The PDK used here is IHP SG13G2 with a modified .lib file: the timing, capacitance and power values were changed, while the .lef, .gds and wire RC files are unchanged. All results below are for the modified .lib, and differ from what the original PDK gives.

--- src/rtl/upsample_2x2.sv ---
// 2x2 upsampler: each pooled input row is emitted as two output rows, either
// nearest-neighbour replicated or placed top-left with zero fill.
module upsample_2x2 #(
    parameter int unsigned R         = 10,
    parameter int unsigned W         = 8,
    parameter int unsigned ZERO_FILL = 0
) (
    input  logic                  clk,
    input  logic                  rstn,
    input  logic                  s_valid,
    output logic                  s_ready,
    input  logic [R/2-1:0][W-1:0] s_data,
    output logic                  m_valid,
    input  logic                  m_ready,
    output logic [R-1:0][W-1:0]   m_data,
    output logic                  m_last
);

    localparam int unsigned RH = R / 2;

    typedef enum logic [1:0] {StIdle, StRow0, StRow1} state_e;

    state_e                state_q, state_d;
    logic [RH-1:0][W-1:0]  hold_q;
    logic                  run_q;
    logic                  accept;

    // run_q keeps s_ready low while in reset and until the first clock edge after release.
    assign s_ready = run_q && ((state_q == StIdle) || ((state_q == StRow1) && m_ready));
    assign accept  = s_valid && s_ready;

    always_comb begin
        state_d = state_q;
        unique case (state_q)
            StIdle: if (accept) state_d = StRow0;
            StRow0: if (m_ready) state_d = StRow1;
            StRow1: begin
                if (m_ready) begin
                    state_d = accept ? StRow0 : StIdle;
                end
            end
            default: state_d = StIdle;
        endcase
    end

    always_ff @(posedge clk or negedge rstn) begin
        if (!rstn) begin
            state_q <= StIdle;
            hold_q  <= '0;
            run_q   <= 1'b0;
        end else begin
            state_q <= state_d;
            run_q   <= 1'b1;
            if (accept) begin
                hold_q <= s_data;
            end
        end
    end

    assign m_valid = (state_q != StIdle);
    assign m_last  = (state_q == StRow1);

    // Outputs are decoded from hold_q and state_q only, so no s_* input reaches m_*.
    always_comb begin
        m_data = '0;
        for (int c = 0; c < RH; c++) begin
            if (ZERO_FILL == 0) begin
                m_data[2*c]   = hold_q[c];
                m_data[2*c+1] = hold_q[c];
            end else if (state_q != StRow1) begin
                m_data[2*c] = hold_q[c];
            end
        end
    end

endmodule

--- config.mk ---
export PLATFORM = ihp-sg13g2
export DESIGN_NAME = upsample_2x2
export DESIGN_NICKNAME = d
export VERILOG_FILES = /design/src/rtl/upsample_2x2.sv
export SDC_FILE = /design/constraint.sdc
export NUM_CORES = 1
export LEC_CHECK = 0
export ABC_CLOCK_PERIOD_IN_PS = 800
export BUFFER_PORTS_ARGS = -buffer_cell sg13g2_buf_4
export CORE_MARGIN = 22
export CORE_UTILIZATION = 44
export CTS_CLUSTER_DIAMETER = 30
export DETAILED_ROUTE_END_ITERATION = 10
export GPL_ROUTABILITY_DRIVEN = 1
export LIB_FILES = /design/modified/sg13g2_stdcell_typ_1p20V_25C.lib
export PLACE_DENSITY_LB_ADDON = 0.08
export SLEW_MARGIN = 40
export SYNTH_ARGS = -nofsm -noshare
export SYNTH_HDL_FRONTEND = slang
export SYNTH_SLANG_ARGS = --single-unit
--- constraint.sdc ---
create_clock -name clk -period 0.8 [get_ports clk]
set_clock_uncertainty 0.2 [all_clocks]
set_input_delay 0.04 -clock clk [delete_from_list [all_inputs] [get_ports clk]]
set_output_delay 0.04 -clock clk [all_outputs]
set_load 0.02 [all_outputs]
--- ihp-sg13g2_excerpts/config.mk ---
# Excerpt of ihp-sg13g2/config.mk
# The design's config.mk overrides what is set with ?=.
export DONT_USE_CELLS += \
sg13g2_lgcp_1 \
sg13g2_sighold \
sg13g2_slgcp_1 \
sg13g2_dfrbp_2
export CORE_MARGIN ?= 17.5
export PLACE_DENSITY ?= 0.65
export MIN_ROUTING_LAYER    ?= Metal2
export MAX_ROUTING_LAYER    ?= Metal5
--- ihp-sg13g2_excerpts/tech.lef ---
# Excerpt of ihp-sg13g2/lef/sg13g2_tech.lef
LAYER Metal2
  TYPE ROUTING ;
  DIRECTION VERTICAL ;
  PITCH 0.48 ;
  WIDTH 0.20 ;
END Metal2
LAYER Metal3
  TYPE ROUTING ;
  DIRECTION HORIZONTAL ;
  PITCH 0.42 ;
  WIDTH 0.20 ;
END Metal3
LAYER Metal4
  TYPE ROUTING ;
  DIRECTION VERTICAL ;
  PITCH 0.48 ;
  WIDTH 0.20 ;
END Metal4
LAYER Metal5
  TYPE ROUTING ;
  DIRECTION HORIZONTAL ;
  PITCH 0.42 ;
  WIDTH 0.20 ;
END Metal5
# Excerpt of ihp-sg13g2/lef/sg13g2_stdcell.lef
SITE CoreSite
  CLASS CORE ;
  SIZE 0.48 BY 3.78 ;
END CoreSite
--- ihp-sg13g2_excerpts/setRC.tcl ---
# Excerpt of ihp-sg13g2/setRC.tcl
# Resistance in kohm and capacitance in pF, per um of wire. Final timing uses extracted values instead.
set_layer_rc -layer Metal2 -resistance 2.53519E-03 -capacitance 1.69121E-04
set_layer_rc -layer Metal3 -resistance 1.54329E-03 -capacitance 1.82832E-04
set_layer_rc -layer Metal4 -resistance 6.31424E-04 -capacitance 1.66454E-04
set_layer_rc -layer Metal5 -resistance 6.84051E-04 -capacitance 8.57431E-05
set_wire_rc -signal -resistance 2.07259E-03 -capacitance 1.73072E-04
set_wire_rc -clock -resistance 2.48603E-03 -capacitance 1.44812E-04
--- ihp-sg13g2_excerpts/modified/cells.lib ---
/* Modified .lib (not the original IHP SG13G2 values) */
/* Excerpt of the modified library that the flow read. Cells: for some kinds of gate, the type with
   the most instances after synthesis (run 1). It also covers part of the worst setup path after
   synthesis (run 1). Some of that path's arcs have their delay table, with only the index points
   near the path's slews and loads. Where several tables fit an arc's edges, the slowest sets its
   delay; tables that set no delay on this path are left out. Further tables are examples, with
   their first few index points only. Everything else is left out. */
/* /design/modified/sg13g2_stdcell_typ_1p20V_25C.lib (modified) */
library (sg13g2_stdcell_typ_1p20V_25C) {
  delay_model : table_lookup;
  capacitive_load_unit (1,pf);
  leakage_power_unit : "1pW";
  time_unit : "1ns";
  voltage_unit : "1V";
  nom_voltage : 1.2;
  power_lut_template (POWER_7x7ds1) {
    variable_1 : input_transition_time;
    variable_2 : total_output_net_capacitance;
  }
  lu_table_template (TIMING_DELAY_7x7ds1) {
    variable_1 : input_net_transition;
    variable_2 : total_output_net_capacitance;
  }
  power_lut_template (passive_POWER_7x1ds1) {
    variable_1 : input_transition_time;
  }
  cell (sg13g2_and3_1) {
    area : 12.7008;
    cell_leakage_power : 265.458;
    pin (X) {
      direction : "output";
      function : "(A*B*C)";
      timing () {
        related_pin : "A";
        timing_sense : positive_unate;
        timing_type : combinational;
        cell_rise (TIMING_DELAY_7x7ds1) {
          index_1 ("0.0186, 0.0966, 0.174");
          index_2 ("0.001, 0.0234, 0.039");
          values ( \
            "0.0512432, 0.0943396, 0.119398", \
            "0.069369, 0.112756, 0.137979", \
            "0.0825639, 0.126826, 0.152062" \
          );
        }
      }
    }
    pin (A) {
      direction : "input";
      capacitance : 0.00230751;
    }
    pin (B) {
      direction : "input";
      capacitance : 0.00228811;
    }
    pin (C) {
      direction : "input";
      capacitance : 0.00229546;
    }
  }
  cell (sg13g2_buf_1) {
    area : 7.2576;
    cell_leakage_power : 156.65;
    pin (X) {
      direction : "output";
      function : "A";
      internal_power () {
        related_pin : "A";
        rise_power (POWER_7x7ds1) {
          index_1 ("0.0186, 0.0966");
          index_2 ("0.001, 0.0234");
          values ( \
            "0.00468582, 0.00502202", \
            "0.0044633, 0.00473887" \
          );
        }
      }
    }
    pin (A) {
      direction : "input";
      capacitance : 0.00176544;
    }
  }
  cell (sg13g2_buf_4) {
    area : 14.5152;
    pin (X) {
      direction : "output";
      function : "A";
      timing () {
        related_pin : "A";
        timing_sense : positive_unate;
        timing_type : combinational;
        cell_rise (TIMING_DELAY_7x7ds1) {
          index_1 ("0.0186, 0.0966, 0.174");
          index_2 ("0.001, 0.0936");
          values ( \
            "0.0453521, 0.0937421", \
            "0.0720397, 0.121187", \
            "0.0909242, 0.141654" \
          );
        }
      }
    }
    pin (A) {
      direction : "input";
      capacitance : 0.00288768;
    }
  }
  cell (sg13g2_buf_8) {
    area : 23.5872;
    pin (X) {
      direction : "output";
      function : "A";
      timing () {
        related_pin : "A";
        timing_sense : positive_unate;
        timing_type : combinational;
        cell_rise (TIMING_DELAY_7x7ds1) {
          index_1 ("0.0186, 0.0966, 0.174");
          index_2 ("0.001, 0.1872");
          values ( \
            "0.0357571, 0.082375", \
            "0.0599542, 0.107325", \
            "0.0756966, 0.124324" \
          );
        }
      }
    }
    pin (A) {
      direction : "input";
      capacitance : 0.00668131;
    }
  }
  cell (sg13g2_dfrbpq_1) {
    area : 48.9888;
    cell_leakage_power : 934.244;
    pin (Q) {
      direction : "output";
      function : "IQ";
      timing () {
        related_pin : "CLK";
        timing_sense : non_unate;
        timing_type : rising_edge;
        cell_rise (TIMING_DELAY_7x7ds1) {
          index_1 ("0.0186, 0.0966");
          index_2 ("0.001, 0.0234");
          values ( \
            "0.112545, 0.15952", \
            "0.139596, 0.186985" \
          );
        }
      }
    }
    pin (CLK) {
      direction : "input";
      capacitance : 0.00202187;
      internal_power () {
        rise_power (passive_POWER_7x1ds1) {
          index_1 ("0.0186, 0.0966, 0.174");
          values ( \
            "0.0163493, 0.0157775, 0.0158166" \
          );
        }
      }
    }
    pin (D) {
      direction : "input";
      capacitance : 0.00103632;
    }
    pin (RESET_B) {
      direction : "input";
      capacitance : 0.00371326;
    }
    ff (IQ,IQN) {
      clear : "RESET_B'";
      clocked_on : "CLK";
      next_state : "D";
    }
  }
  cell (sg13g2_inv_1) {
    area : 5.4432;
    cell_leakage_power : 165.698;
    pin (Y) {
      direction : "output";
      function : "!(A)";
      timing () {
        related_pin : "A";
        timing_sense : negative_unate;
        timing_type : combinational;
        cell_rise (TIMING_DELAY_7x7ds1) {
          index_1 ("0.0186, 0.0966, 0.174");
          index_2 ("0.001, 0.0234");
          values ( \
            "0.0183026, 0.0755582", \
            "0.0354517, 0.113367", \
            "0.0440188, 0.143317" \
          );
        }
      }
    }
    pin (A) {
      direction : "input";
      capacitance : 0.00226529;
    }
  }
  cell (sg13g2_mux2_1) {
    area : 18.144;
    cell_leakage_power : 502.532;
    pin (X) {
      direction : "output";
      function : "(!S*A0)+(S*A1)";
      timing () {
        related_pin : "S";
        timing_sense : negative_unate;
        timing_type : combinational;
        when : "(A0 * !A1)";
        cell_fall (TIMING_DELAY_7x7ds1) {
          index_1 ("0.0186, 0.0966, 0.174");
          index_2 ("0.001, 0.0234");
          values ( \
            "0.141379, 0.208778", \
            "0.175432, 0.242757", \
            "0.197131, 0.264336" \
          );
        }
      }
      internal_power () {
        related_pin : "S";
        rise_power (POWER_7x7ds1) {
          index_1 ("0.0186, 0.0966, 0.174");
          index_2 ("0.001, 0.0234, 0.039");
          values ( \
            "0.011709, 0.0122, 0.0122355", \
            "0.0115912, 0.0120573, 0.0121326", \
            "0.011551, 0.0119257, 0.0120052" \
          );
        }
      }
    }
    pin (A0) {
      direction : "input";
      capacitance : 0.00211322;
    }
    pin (A1) {
      direction : "input";
      capacitance : 0.0021923;
    }
    pin (S) {
      direction : "input";
      capacitance : 0.00383824;
    }
  }
  cell (sg13g2_nand2b_1) {
    area : 9.072;
    cell_leakage_power : 240.516;
    pin (Y) {
      direction : "output";
      function : "!(!A_N*B)";
      timing () {
        related_pin : "B";
        timing_sense : negative_unate;
        timing_type : combinational;
        cell_fall (TIMING_DELAY_7x7ds1) {
          index_1 ("0.0186, 0.0966");
          index_2 ("0.001, 0.0234");
          values ( \
            "0.0310414, 0.108655", \
            "0.0501587, 0.137732" \
          );
        }
      }
    }
    pin (A_N) {
      direction : "input";
      capacitance : 0.00190585;
    }
    pin (B) {
      direction : "input";
      capacitance : 0.00257156;
    }
  }
  cell (sg13g2_nor2b_1) {
    area : 9.072;
    cell_leakage_power : 179.756;
    pin (Y) {
      direction : "output";
      function : "!(A+!B_N)";
      timing () {
        related_pin : "A";
        timing_sense : negative_unate;
        timing_type : combinational;
        cell_rise (TIMING_DELAY_7x7ds1) {
          index_1 ("0.0186, 0.0966, 0.174");
          index_2 ("0.001, 0.0234, 0.039");
          values ( \
            "0.0275512, 0.131109, 0.20144", \
            "0.0454382, 0.158621, 0.229042", \
            "0.0550807, 0.184706, 0.256237" \
          );
        }
      }
    }
    pin (A) {
      direction : "input";
      capacitance : 0.00242649;
    }
    pin (B_N) {
      direction : "input";
      capacitance : 0.00188072;
    }
  }
  cell (sg13g2_o21ai_1) {
    area : 9.072;
    cell_leakage_power : 307.735;
    pin (Y) {
      direction : "output";
      function : "!((A1+A2)*B1)";
      timing () {
        related_pin : "A1";
        timing_sense : negative_unate;
        timing_type : combinational;
        cell_rise (TIMING_DELAY_7x7ds1) {
          index_1 ("0.0186, 0.0966");
          index_2 ("0.001, 0.0234");
          values ( \
            "0.0621626, 0.207973", \
            "0.0886739, 0.23811" \
          );
        }
      }
    }
    pin (A1) {
      direction : "input";
      capacitance : 0.00266352;
    }
    pin (A2) {
      direction : "input";
      capacitance : 0.00263907;
    }
    pin (B1) {
      direction : "input";
      capacitance : 0.00253561;
    }
  }
  cell (sg13g2_or2_1) {
    area : 9.072;
    cell_leakage_power : 241.28;
    pin (X) {
      direction : "output";
      function : "(A+B)";
      timing () {
        related_pin : "A";
        timing_sense : positive_unate;
        timing_type : combinational;
        cell_rise (TIMING_DELAY_7x7ds1) {
          index_1 ("0.0186, 0.0966, 0.174");
          index_2 ("0.001, 0.0234");
          values ( \
            "0.055803, 0.121118", \
            "0.0925951, 0.158428", \
            "0.116322, 0.183015" \
          );
        }
      }
    }
    pin (A) {
      direction : "input";
      capacitance : 0.00227125;
    }
    pin (B) {
      direction : "input";
      capacitance : 0.00211335;
    }
  }
  cell (sg13g2_tiehi) {
    area : 7.2576;
    cell_leakage_power : 87.0991;
    pin (L_HI) {
      direction : "output";
      function : "1";
    }
  }
}
The following results are with the modified .lib, not the original.
# [Cells and area after synthesis (run 1), for the excerpt's cell types]
[synth_cell_usage] lib_cell="dfrbpq_1" n=43 total_area_um2=2106.5
[synth_cell_usage] lib_cell="buf_1" n=40 total_area_um2=290.3
[synth_cell_usage] lib_cell="mux2_1" n=39 total_area_um2=707.6
[synth_cell_usage] lib_cell="buf_8" n=4 total_area_um2=94.3
[synth_cell_usage] lib_cell="nand2b_1" n=2 total_area_um2=18.1
[synth_cell_usage] lib_cell="o21ai_1" n=2 total_area_um2=18.1
[synth_cell_usage] lib_cell="inv_1" n=2 total_area_um2=10.9
[synth_cell_usage] lib_cell="buf_4" n=1 total_area_um2=14.5
[synth_cell_usage] lib_cell="and3_1" n=1 total_area_um2=12.7
[synth_cell_usage] lib_cell="nor2b_1" n=1 total_area_um2=9.1
[synth_cell_usage] lib_cell="or2_1" n=1 total_area_um2=9.1
[synth_cell_usage] lib_cell="tiehi" n=1 total_area_um2=7.3
[synth_cell_usage] lib_cell="types not in the excerpt (3)" n=3 total_area_um2=38.1
[synth_cell_usage] lib_cell="all cells" n=140 total_area_um2=3336.7

# [Cell delays on the worst setup path before layout (run 1)]
# Ideal clock, no wire load.
[synth_launch] path_kind="flip-flop to flip-flop" launch_clock_arrival_ns=0.0000
[synth_arcs] lib_cell="dfrbpq_1" arc="CLK -> Q" edge_in_out="rise -> rise" input_slew_ns=0.0000 fanout=4 load_pF=0.0088 cell_delay_ns=0.1224
[synth_arcs] lib_cell="nand2b_1" arc="B -> Y" edge_in_out="rise -> fall" input_slew_ns=0.0338 fanout=2 load_pF=0.0047 cell_delay_ns=0.0479
[synth_arcs] lib_cell="nand4_1" arc="D -> Y" edge_in_out="fall -> rise" input_slew_ns=0.0355 fanout=1 load_pF=0.0030 cell_delay_ns=0.0390
[synth_arcs] lib_cell="buf_4" arc="A -> X" edge_in_out="rise -> rise" input_slew_ns=0.0327 fanout=5 load_pF=0.0310 cell_delay_ns=0.0659
[synth_arcs] lib_cell="buf_8" arc="A -> X" edge_in_out="rise -> rise" input_slew_ns=0.0308 fanout=10 load_pF=0.0387 cell_delay_ns=0.0490
[synth_arcs] lib_cell="mux2_1" arc="S -> X" edge_in_out="rise -> fall" input_slew_ns=0.0212 fanout=1 load_pF=0.0010 cell_delay_ns=0.1426
[synth_capture] arrival_ns=0.4668 required_time_ns=0.5123 slack_ns=0.0455

The following results are with the modified .lib, not the original.
==> reports/qor.csv, run 1 <==
stage,metric,value,unit
floorplan,n_taps,0,
floorplan,Die Y,131,um
layout,final net count,345,
setup_path,Worst setup startpoint,state_q[0]$_DFFE_PN0P_,
pwr,power per cell area,1550,nW/um^2
placed_design,Cell Count Post-Placement,244,
synth,Post-Syn Instances,140,
placed_design,post-DP HPWL,7.28,mm
drt,TritonRoute pass-1 iters,4,
clock_network,Clock Tree Buf Depth,2,
layout,register area,2110,sq um
drt,post-route ant nets,0,
setup_path,WP data required,0.64,ns
setup_path,R2R setup slack,-0.01,ns
placed_design,Final GP Congestion,0.577,
timing,Worst Hold Margin,-0.0507,ns
min_path,Worst Hold Launch,s_valid,
synth,synth unique cells,15,
clock_network,Root Driver,buf_4,
synth,Mapped Nets,184,
setup_path,reg2reg start,state_q[0]$_DFFE_PN0P_,
floorplan,Die X,131,um
layout,Filler cells,256,
synth,post-synthesis xor/xnor area fraction,0,%
drt,Residual DRC,0,
drt,vias per std cell,4.87,
setup_path,cells along the critical path,inv_2 -> nand4_1 -> buf_2 -> buf_8 -> mux2_1,
timing,max-fanout violation count,0,
pwr,Worst VDD drop,15.4,mV
setup_path,worst endpoint data arrival time,0.66,ns
timing,accumulated negative setup slack,-0.192,ns
layout,n_diodes,0,
setup_path,Worst path slowest cell,dfrbpq_1,
setup_path,CP Capture Type,register,
setup_path,kind of critical path,reg2reg,
drt,routed len/inst,30.3,um
synth,Post-Syn Area,3340,sq um
setup_path,WP buf/inv,3,
grt,first-pass GRT wire length,13.7,mm
synth,"Seq/Total Area, Yosys",63.1,%
floorplan,die area,17200,sq um
min_path,Hold Path Class,in2reg,
layout,"non-filler cells, final",304,
timing,final hold vios,1,
drt,DR vias,1481,
synth,#FFs+latches synth,43,
timing,Final period util,102,%
floorplan,Initial Utilization,46.2,%
clock_network,CTS hold repair buffers,42,
timing,PnR worst setup slack,-0.0148,ns
floorplan,total I/O pin count,127,
min_path,end of the worst hold path,state_q[0]$_DFFE_PN0P_,
clock_network,Worst-path clk slew,0.03,ns
layout,most frequent cells in the layout,"136 x buf_4, 43 x dfrbpq_1, 42 x dlygate4sd3_1, 39 x mux2_1, 18 x buf_1",
clock_network,H-Tree Depth,3,
clock_network,TritonCTS buffer count,9,
outcome,outcome,finished with violations,
grt,initial antenna violation count,0,
outcome,failing checks,"hold timing, setup timing",
pwr,PnR Total Power,9.25,mW
grt,grt ovf,0,
synth,Ys Warns,1,
layout,multi-input logic area,813,sq um
synth,synthesized area per cell,23.8,sq um
clock_network,later-pin clock latency in the skew report,0.13,ns
grt,vias in the first global route,1717,
setup_path,startpoint class of the critical path,register,
setup_path,max incr delay on CP,0.13,ns
timing,max_slew headroom,95.2,%
clock_network,TritonCTS clock tree,done,
layout,layout cell share with drive strength beyond 1,49.7,%
synth,post-synthesis compound-gate area fraction,0.544,%
timing,min Tclk post-route,0.815,ns
layout,"commonest non-fill, non-tap cell in the layout",buf_4,
setup_path,worst r2r dst,m_data[65]$_DFFE_PN0P_,
grt,total global-route track usage,7.53,%
timing,Achievable Freq,1230,MHz
timing,RSZ-0062 raised after global routing,true,
drt,Routed WL,9.20,mm
setup_path,Critical Path Fanout Max,7,
synth,area share of and/or/nand/nor cells after synthesis,2.01,%
min_path,hold path cells,4,
setup_path,Reg2Reg Depth,5,
timing,count of final setup violators,34,
synth,mux cell area share after synthesis,21.8,%
clock_network,clock sinks,43,
timing,worst-margin pin slew,0.120,ns
pwr,P_leak,236,nW
layout,Syn-to-layout area delta,78.3,%
timing,max-slew violation count,0,
job,max-cap viol count,0,
floorplan,Rows,22,
floorplan,CORE AREA,7220,sq um
synth,combinational family with the most area after synthesis,multiplexers,
grt,largest net degree at the start of global routing,9,
placed_design,port buffer count,126,
drt,DRT iter0 DRCs,50,
setup_path,CP top delay family,buffers and inverters,
==> cell families after synthesis <==
kind of cell / count (synthesis)
multiplexers: 40
AND/OR/NAND/NOR: 7
AO/OA/AOI/OAI: 2
buffers and inverters: 47
other: 1
flip-flops: 43
==> layer usage <==
layer | part of all wire (%) | wire length (um) | vias to the layer above | global-route usage [%]
Metal3 | 42 | 3860 | 6 | 11.3
Metal4 | 0.18 | 17 | 0 | 0
Metal2 | 58 | 5320 | 688 | 19.9
Metal5 | 0 | 0 | - | 0
Metal1 | - | - | 787 | -
==> flip-flops by register name (all words and copies together) (netlist names) <==
| register | cells |
|---|---|
| m_data | 40 |
| state_q | 2 |
| run_q | 1 |
==> how the worst max path moves through the flow <==
stage | endpoint | slack (ns) | depth (start not counted)
floorplan | m_data[0]$_DFFE_PN0P_ | 0.05 | 5
global placement | m_data[68]$_DFFE_PN0P_ | -0.01 | 5
detailed placement | m_data[65]$_DFFE_PN0P_ | -0.06 | 5
CTS | m_data[65]$_DFFE_PN0P_ | -0.01 | 5
global route | m_data[65]$_DFFE_PN0P_ | -0.07 | 5
finish | m_data[65]$_DFFE_PN0P_ | -0.01 | 5
==> worst min-delay path, delay by kind of cell <==
| family | cells | cell delay (ns) |
|---|---|---|
| AOI/OAI and AO/OA | 1 | 0.05 |
| buffers and inverters | 2 | 0.12 |
| and+or+nand+nor | 1 | 0.04 |
==> Yosys cell counts, drive strengths merged <==
cell    number  share of area, %
and3         1              0.38
buf         45                12
dfrbpq      43                63
inv          2              0.33
mux2        40                22
nand2        1              0.22
nand2b       2              0.54
nand4        1              0.33
nor2b        1              0.27
o21ai        2              0.54
or2          1              0.27
tiehi        1              0.22
==> layout make-up <==
class,instances,area share [%]
timing repair buffer,195,47.6
inverter,2,0.213
sequential,43,35.4
multi-input combinational,49,13.7
clock buffer,14,2.96
tie,1,0.122
==> per-stage QoR <==
stage,worst slack (ns),hold slack (ns),util (%),area (sq um)
floorplan,0.0455,-0.0952,-,3340
global placement,-0.0101,-0.00359,68.4,4940
detailed placement,-0.0597,0.00143,68.4,4940
CTS,-0.0125,-0.0596,82.3,5950
global route,-0.0676,-0.0533,82.3,5950
finish,-0.0148,-0.0507,82.3,5950
==> power breakdown <==
group | total, mW | internal [mW] | switching, mW
combinational | 2.74 | 1.51 | 1.22
sequential | 5.68 | 5.41 | 0.275
clock | 0.833 | 0.437 | 0.396
total | 9.25 | 7.36 | 1.89
==> what timing repair did <==
item	in CTS	in global routing
pin swaps	1	0
hold endpoints to repair	85	1
resized for setup	16	0
setup buffers	4	0
setup endpoints to repair	37	40
Note: power is estimated with default switching activity, not from simulation.
==> run 2, diff against run 1 <==
--- a/config.mk
+++ b/config.mk
@@ -6,5 +6,5 @@
 export NUM_CORES = 1
 export LEC_CHECK = 0
-export ABC_CLOCK_PERIOD_IN_PS = 800
+export ABC_CLOCK_PERIOD_IN_PS = 900
 export BUFFER_PORTS_ARGS = -buffer_cell sg13g2_buf_4
 export CORE_MARGIN = 22
==> constraint.sdc (replaced) <==
create_clock -name clk -period 0.9 [get_ports clk]
set_clock_uncertainty 0.2 [all_clocks]
set_input_delay 0.225 -clock clk [delete_from_list [all_inputs] [get_ports clk]]
set_output_delay 0.225 -clock clk [all_outputs]
set_load 0.02 [all_outputs]
The following results are with the modified .lib, not the original.
==> run 2 against run 1 <==
Compared with the run above: the run now ends clean; flip-flop and latch count stayed put; clock-buffer cell count did not move; largest cell class is now flip-flops and latches; die area unchanged; sequential share of layout area increased by 5.7 points; sequential power down 11%; clock power fell by 12%; routed wire length fell by 8.2%; critical path depth is the same; final cell count shrank 16%; core utilization decreased by 11 points; largest power group unchanged; critical endpoint is now s_ready; register-to-register slack better by 0.05 ns.
==> reports/qor.csv, run 2 (synthesis gave the netlist of run 1 again) <==
stage,metric,value,unit,change
pwr,power per cell area,1570,nW/um^2,+1.0%
drt,Residual DRC,0,,unchanged
layout,max reg flops,40,,unchanged
timing,Final period util,98.4,%,
layout,layout cell share with drive strength beyond 1,58.8,%,+9.2 points
clock_network,clock sinks,43,,unchanged
layout,register area,2110,sq um,about the same
timing,worst-margin pin slew,0.121,ns,+0.000646 ns
outcome,outcome,finished clean,,
timing,min Tclk post-route,0.886,ns,
layout,"non-filler cells, final",255,,-16%
setup_path,CP Capture Type,output pin,,
setup_path,WP data required,0.47,ns,-0.17 ns
grt,initial antenna violation count,0,,unchanged
grt,first-pass GRT wire length,12.4,mm,-9.1%
clock_network,later-pin clock latency in the skew report,0.13,ns,about the same
floorplan,total I/O pin count,127,,unchanged
floorplan,n_taps,0,,unchanged
timing,Worst Hold Margin,0.0332,ns,+0.0838 ns
clock_network,TritonCTS clock tree,done,,
floorplan,Die X,131,um,unchanged
floorplan,Initial Utilization,46.2,%,unchanged
grt,largest net degree at the start of global routing,9,,unchanged
placed_design,Final GP Congestion,0.582,,+0.88%
floorplan,Die Y,131,um,unchanged
drt,routed len/inst,33.1,um,+9.4%
floorplan,die area,17200,sq um,unchanged
setup_path,worst endpoint data arrival time,0.46,ns,-0.20 ns
drt,post-route ant nets,0,,unchanged
drt,DRT iter0 DRCs,40,,-20%
timing,PnR worst setup slack,0.0141,ns,+0.0289 ns
setup_path,Critical Path Fanout Max,2,,-5
clock_network,TritonCTS buffer count,9,,unchanged
clock_network,Worst-path clk slew,0.02,ns,about the same
layout,final core occ,71.0,%,-11 points
timing,max-fanout violation count,0,,unchanged
layout,multi-input logic area,813,sq um,unchanged
floorplan,CORE AREA,7220,sq um,unchanged
min_path,Hold Path Class,in2async,,
placed_design,Setup WS pre-CTS,-0.134,ns,-0.0741 ns
timing,max_slew headroom,95.2,%,about the same
placed_design,post-DP HPWL,7.34,mm,+0.88%
layout,final net count,296,,-14%
clock_network,Root Driver,buf_4,,
placed_design,Cell Count Post-Placement,239,,-2.0%
timing,Achievable Freq,1130,MHz,
timing,max-slew violation count,0,,unchanged
setup_path,Worst setup startpoint,m_ready,,
grt,grt ovf,0,,unchanged
clock_network,Clock Tree Buf Depth,2,,unchanged
pwr,P_leak,289,nW,+22%
layout,Syn-to-layout area delta,53.7,%,
layout,Filler cells,309,,+21%
layout,"commonest non-fill, non-tap cell in the layout",buf_4,,
timing,count of final setup violators,0,,-100%
grt,total global-route track usage,6.94,%,-0.59 points
pwr,Worst VDD drop,9.20,mV,-40%
grt,vias in the first global route,1459,,-15%
drt,Routed WL,8.44,mm,-8.2%
timing,RSZ-0062 raised after global routing,true,,
clock_network,H-Tree Depth,3,,unchanged
job,max-cap viol count,0,,unchanged
timing,accumulated negative setup slack,0,ns,+0.192 ns
layout,most frequent cells in the layout,"134 x buf_4, 42 x dfrbpq_1, 39 x mux2_1, 12 x buf_2, 12 x buf_1",,
setup_path,reg2reg start,state_q[1]$_DFFE_PN0P_,,
drt,DR vias,1258,,-15%
placed_design,port buffer count,126,,unchanged
layout,n_diodes,0,,unchanged
drt,vias per std cell,4.93,,+1.3%
setup_path,startpoint class of the critical path,input pin,,
floorplan,Rows,22,,unchanged
drt,TritonRoute pass-1 iters,4,,unchanged
timing,final hold vios,0,,-1
setup_path,kind of critical path,in2out,,
-- run 2: what timing repair did --
action,4_1_cts,5_1_grt
setup endpoints to repair,2,18
pin swaps,2,1
hold buffers,0,0
resized for setup,1,3
setup buffers,0,2
-- run 2: power by group --
| group | internal [mW] | switching, mW |
|---|---|---|
| logic | 1.23 | 1.03 |
| clock network | 0.388 | 0.348 |
| registers | 4.81 | 0.240 |
| total | 6.43 | 1.62 |
-- run 2: layout make-up --
type | count | share of cell area [%]
Sequential cell | 43 | 41.1
Timing Repair Buffer | 146 | 39.2
Multi-Input combinational cell | 49 | 15.9
Clock buffer | 14 | 3.43
Inverter | 2 | 0.212
Tie cell | 1 | 0.142
-- run 2: final timing paths --
| check | to | slack [ns] | cells past startpoint |
|---|---|---|---|
| setup / recovery | s_ready | 0.01 | 5 |
| hold / removal | m_data[16]$_DFFE_PN0P_ | 0.03 | 1 |
| setup reg to reg | m_data[50]$_DFFE_PN0P_ | 0.04 | 6 |
| hold reg to reg | state_q[1]$_DFFE_PN0P_ | 0.05 | 2 |
| max in group asynchronous | m_data[35]$_DFFE_PN0P_ | 0.29 | 3 |
| min in group clk | state_q[0]$_DFFE_PN0P_ | 0.04 | 3 |
-- run 2: metal layers --
layer | part of all wire, % | vias to the layer above | global-route usage [%] | wire [um]
Metal5 | 0 | - | 0 | 0
Metal1 | - | 690 | - | -
Metal4 | 0.20 | 0 | 0 | 17
Metal2 | 55 | 564 | 17.5 | 4670
Metal3 | 44 | 4 | 11.0 | 3750
-- run 2: critical path, cell delays in order --
cell and delay (ns):
buf_8 0.04, nand2b_1 0.07, buf_1 0.04, and3_1 0.04, buf_8 0.05
-- run 2: metrics by stage --
step	area (sq um)	power [mW]
floorplan	3340	6.21
global placement	4910	7.32
detailed placement	4910	7.38
CTS	5100	8.13
global route	5130	8.33
finish	5130	8.05
==> run 3, diff against run 2 <==
--- a/config.mk
+++ b/config.mk
@@ -6,5 +6,5 @@
 export NUM_CORES = 1
 export LEC_CHECK = 0
-export ABC_CLOCK_PERIOD_IN_PS = 900
+export ABC_CLOCK_PERIOD_IN_PS = 1000
 export BUFFER_PORTS_ARGS = -buffer_cell sg13g2_buf_4
 export CORE_MARGIN = 22
==> constraint.sdc (replaced) <==
create_clock -name clk -period 1 [get_ports clk]
set_clock_uncertainty 0.2 [all_clocks]
set_input_delay 0.05 -clock clk [delete_from_list [all_inputs] [get_ports clk]]
set_output_delay 0.05 -clock clk [all_outputs]
set_load 0.02 [all_outputs]
The following results are with the modified .lib, not the original.
==> run 3 against run 2 <==
Compared with the run above: clock-buffer cell count did not move; die area did not move; via count rose by 17%; setup slack improved by 0.035 ns; critical path type is now in2reg; largest power group unchanged.
==> reports/qor.csv, run 3 (synthesis gave the netlist of run 1 again) <==
stage,metric,value,unit,change
floorplan,die area,17200,sq um,unchanged
layout,Syn-to-layout area delta,72.6,%,
grt,initial antenna violation count,0,,unchanged
timing,worst-margin pin slew,0.115,ns,-0.00556 ns
clock_network,Root Driver,buf_4,,
floorplan,Die X,131,um,unchanged
floorplan,n_taps,0,,unchanged
timing,max-fanout violation count,0,,unchanged
timing,count of final setup violators,0,,unchanged
min_path,Worst Hold Launch,state_q[0]$_DFFE_PN0P_,,
drt,Routed WL,9.38,mm,+11%
setup_path,max incr delay on CP,0.23,ns,+0.16 ns
grt,largest net degree at the start of global routing,9,,unchanged
clock_network,Worst-path clk slew,0.02,ns,about the same
layout,Filler cells,251,,-19%
setup_path,R2R setup slack,0.12,ns,+0.08 ns
layout,"non-filler cells, final",293,,+15%
clock_network,"Setup Fix Bufs, Post-CTS",0,,unchanged
drt,DRT iter0 DRCs,59,,+48%
drt,Residual DRC,0,,unchanged
setup_path,kind of critical path,in2reg,,
clock_network,H-Tree Depth,3,,unchanged
timing,final hold vios,0,,unchanged
clock_network,Clock Tree Buf Depth,2,,unchanged
floorplan,Initial Utilization,46.2,%,unchanged
layout,final net count,334,,+13%
setup_path,Worst path slowest cell,dlygate4sd3_1,,
setup_path,worst endpoint data arrival time,0.80,ns,+0.34 ns
grt,total global-route track usage,7.70,%,+0.76 points
placed_design,Cell Count Post-Placement,236,,-1.3%
placed_design,"Cell Area, Placed",4880,sq um,-0.66%
setup_path,Critical Path Fanout Max,7,,+5
setup_path,WP data required,0.84,ns,+0.37 ns
drt,post-route ant nets,0,,unchanged
grt,vias in the first global route,1675,,+15%
grt,grt ovf,0,,unchanged
setup_path,reg2reg start,state_q[1]$_DFFE_PN0P_,,
drt,routed len/inst,32.0,um,-3.3%
layout,"commonest non-fill, non-tap cell in the layout",buf_4,,
drt,TritonRoute pass-1 iters,4,,unchanged
pwr,P_leak,254,nW,-12%
drt,Metal2 WL,5.39,mm,+15%
setup_path,worst r2r dst,m_data[18]$_DFFE_PN0P_,,
clock_network,later-pin clock latency in the skew report,0.13,ns,about the same
timing,min Tclk post-route,0.951,ns,
timing,max_slew headroom,95.4,%,+0.22 points
setup_path,startpoint class of the critical path,input pin,,
timing,Final period util,95.1,%,
placed_design,Final GP Congestion,0.579,,-0.48%
layout,fin area,5760,sq um,+12%
drt,vias per std cell,5.01,,+1.5%
layout,max reg flops,40,,unchanged
min_path,end of the worst hold path,state_q[0]$_DFFE_PN0P_,,
clock_network,TritonCTS buffer count,9,,unchanged
clock_network,clock sinks,43,,unchanged
setup_path,Reg2Reg Depth,5,,-1
pwr,Worst VDD drop,15.3,mV,+67%
layout,n_diodes,0,,unchanged
floorplan,CORE AREA,7220,sq um,unchanged
grt,first-pass GRT wire length,14.0,mm,+12%
layout,most frequent cells in the layout,"135 x buf_4, 43 x dlygate4sd3_1, 43 x dfrbpq_1, 39 x mux2_1, 11 x buf_1",,
floorplan,Rows,22,,unchanged
min_path,Hold Path Class,reg2reg,,
placed_design,port buffer count,126,,unchanged
pwr,power per cell area,1280,nW/um^2,-19%
drt,DR WL Metal4,43,um,+150%
placed_design,post-DP HPWL,7.07,mm,-3.7%
drt,WL Metal3,3.93,mm,+4.9%
timing,RSZ-0062 raised after global routing,false,,
timing,Achievable Freq,1050,MHz,
job,max-cap viol count,0,,unchanged
floorplan,total I/O pin count,127,,unchanged
clock_network,TritonCTS clock tree,done,,
setup_path,cells along the critical path,dlygate4sd3_1 -> buf_4 -> nand2b_1 -> nand4_1 -> buf_2 -> buf_1 -> mux2_2,,
outcome,outcome,finished clean,,
timing,max-slew violation count,0,,unchanged
drt,DR vias,1467,,+17%
timing,accumulated negative setup slack,0,ns,unchanged
min_path,hold path cells,2,,
setup_path,CP Capture Type,register,,
layout,layout cell share with drive strength beyond 1,49.5,%,-9.3 points
floorplan,Die Y,131,um,unchanged
[run 3: changes by cell type in the layout (fill, tap and decap cells not counted), sizes merged]
cell         before  now
buf             160  155
dlygate4sd3       0   43
[run 3: worst max path at each step]
stage | slack, ns | from | cells after the start | end
floorplan | 0.25 | state_q[1]$_DFFE_PN0P_ | 5 | m_data[0]$_DFFE_PN0P_
finish | 0.05 | m_ready | 7 | m_data[18]$_DFFE_PN0P_
detailed placement | 0.1 | state_q[1]$_DFFE_PN0P_ | 5 | m_data[22]$_DFFE_PN0P_
global placement | 0.14 | state_q[1]$_DFFE_PN0P_ | 5 | m_data[18]$_DFFE_PN0P_
CTS | 0.03 | m_ready | 7 | m_data[22]$_DFFE_PN0P_
global route | 0.02 | m_ready | 7 | m_data[67]$_DFFE_PN0P_
[run 3: area by class of cell]
type	count	area [sq um]	share of cell area [%]
inverters	2	10.9	0.189
multi-input cells	49	813	14.1
flip-flops and latches	43	2110	36.6
repair buffers	184	2650	46.0
tie cells	1	7.26	0.126
clock buffers	14	176	3.06
[run 3: through the flow]
step                util, %  hold WS [ns]  worst slack [ns]  power (mW)
finish                 79.7        0.0569            0.0488        7.36
global route           79.7        0.0671            0.0151        7.60
CTS                    79.7        0.0541            0.0257        7.38
detailed placement     67.5       -0.0283            0.0984        6.62
global placement       67.5       -0.0311             0.145        6.58
floorplan                 -       -0.0852             0.246        5.59
[run 3: critical path: cells and delay by family]
kind                   cells  cell delay [ns]
and+or+nand+nor            2             0.12
muxes                      1             0.19
buffers and inverters      4             0.43
[run 3: report_power, final]
part / internal [mW] / switching (mW) / total [mW]
Sequential: 4.32 / 0.228 / 4.55
Combinational: 1.17 / 0.964 / 2.13
Clock: 0.349 / 0.322 / 0.671
Total: 5.84 / 1.51 / 7.36
[run 3: metal layers]
layer / GRT usage, % / share of wire, % / vias to the layer above
Metal3: 11.4 / 42 / 17
Metal4: 0 / 0.46 / 4
Metal2: 20.6 / 57 / 681
Metal1: - / - / 765
Metal5: 0 / 0.085 / -
[run 3: what timing repair did]
| item | in CTS | in global routing |
|---|---|---|
| setup endpoints to repair | 0 | 8 |
| gates resized for setup | 0 | 2 |
| endpoints found under the hold margin | 78 | 0 |
| hold buffers | 43 | 0 |
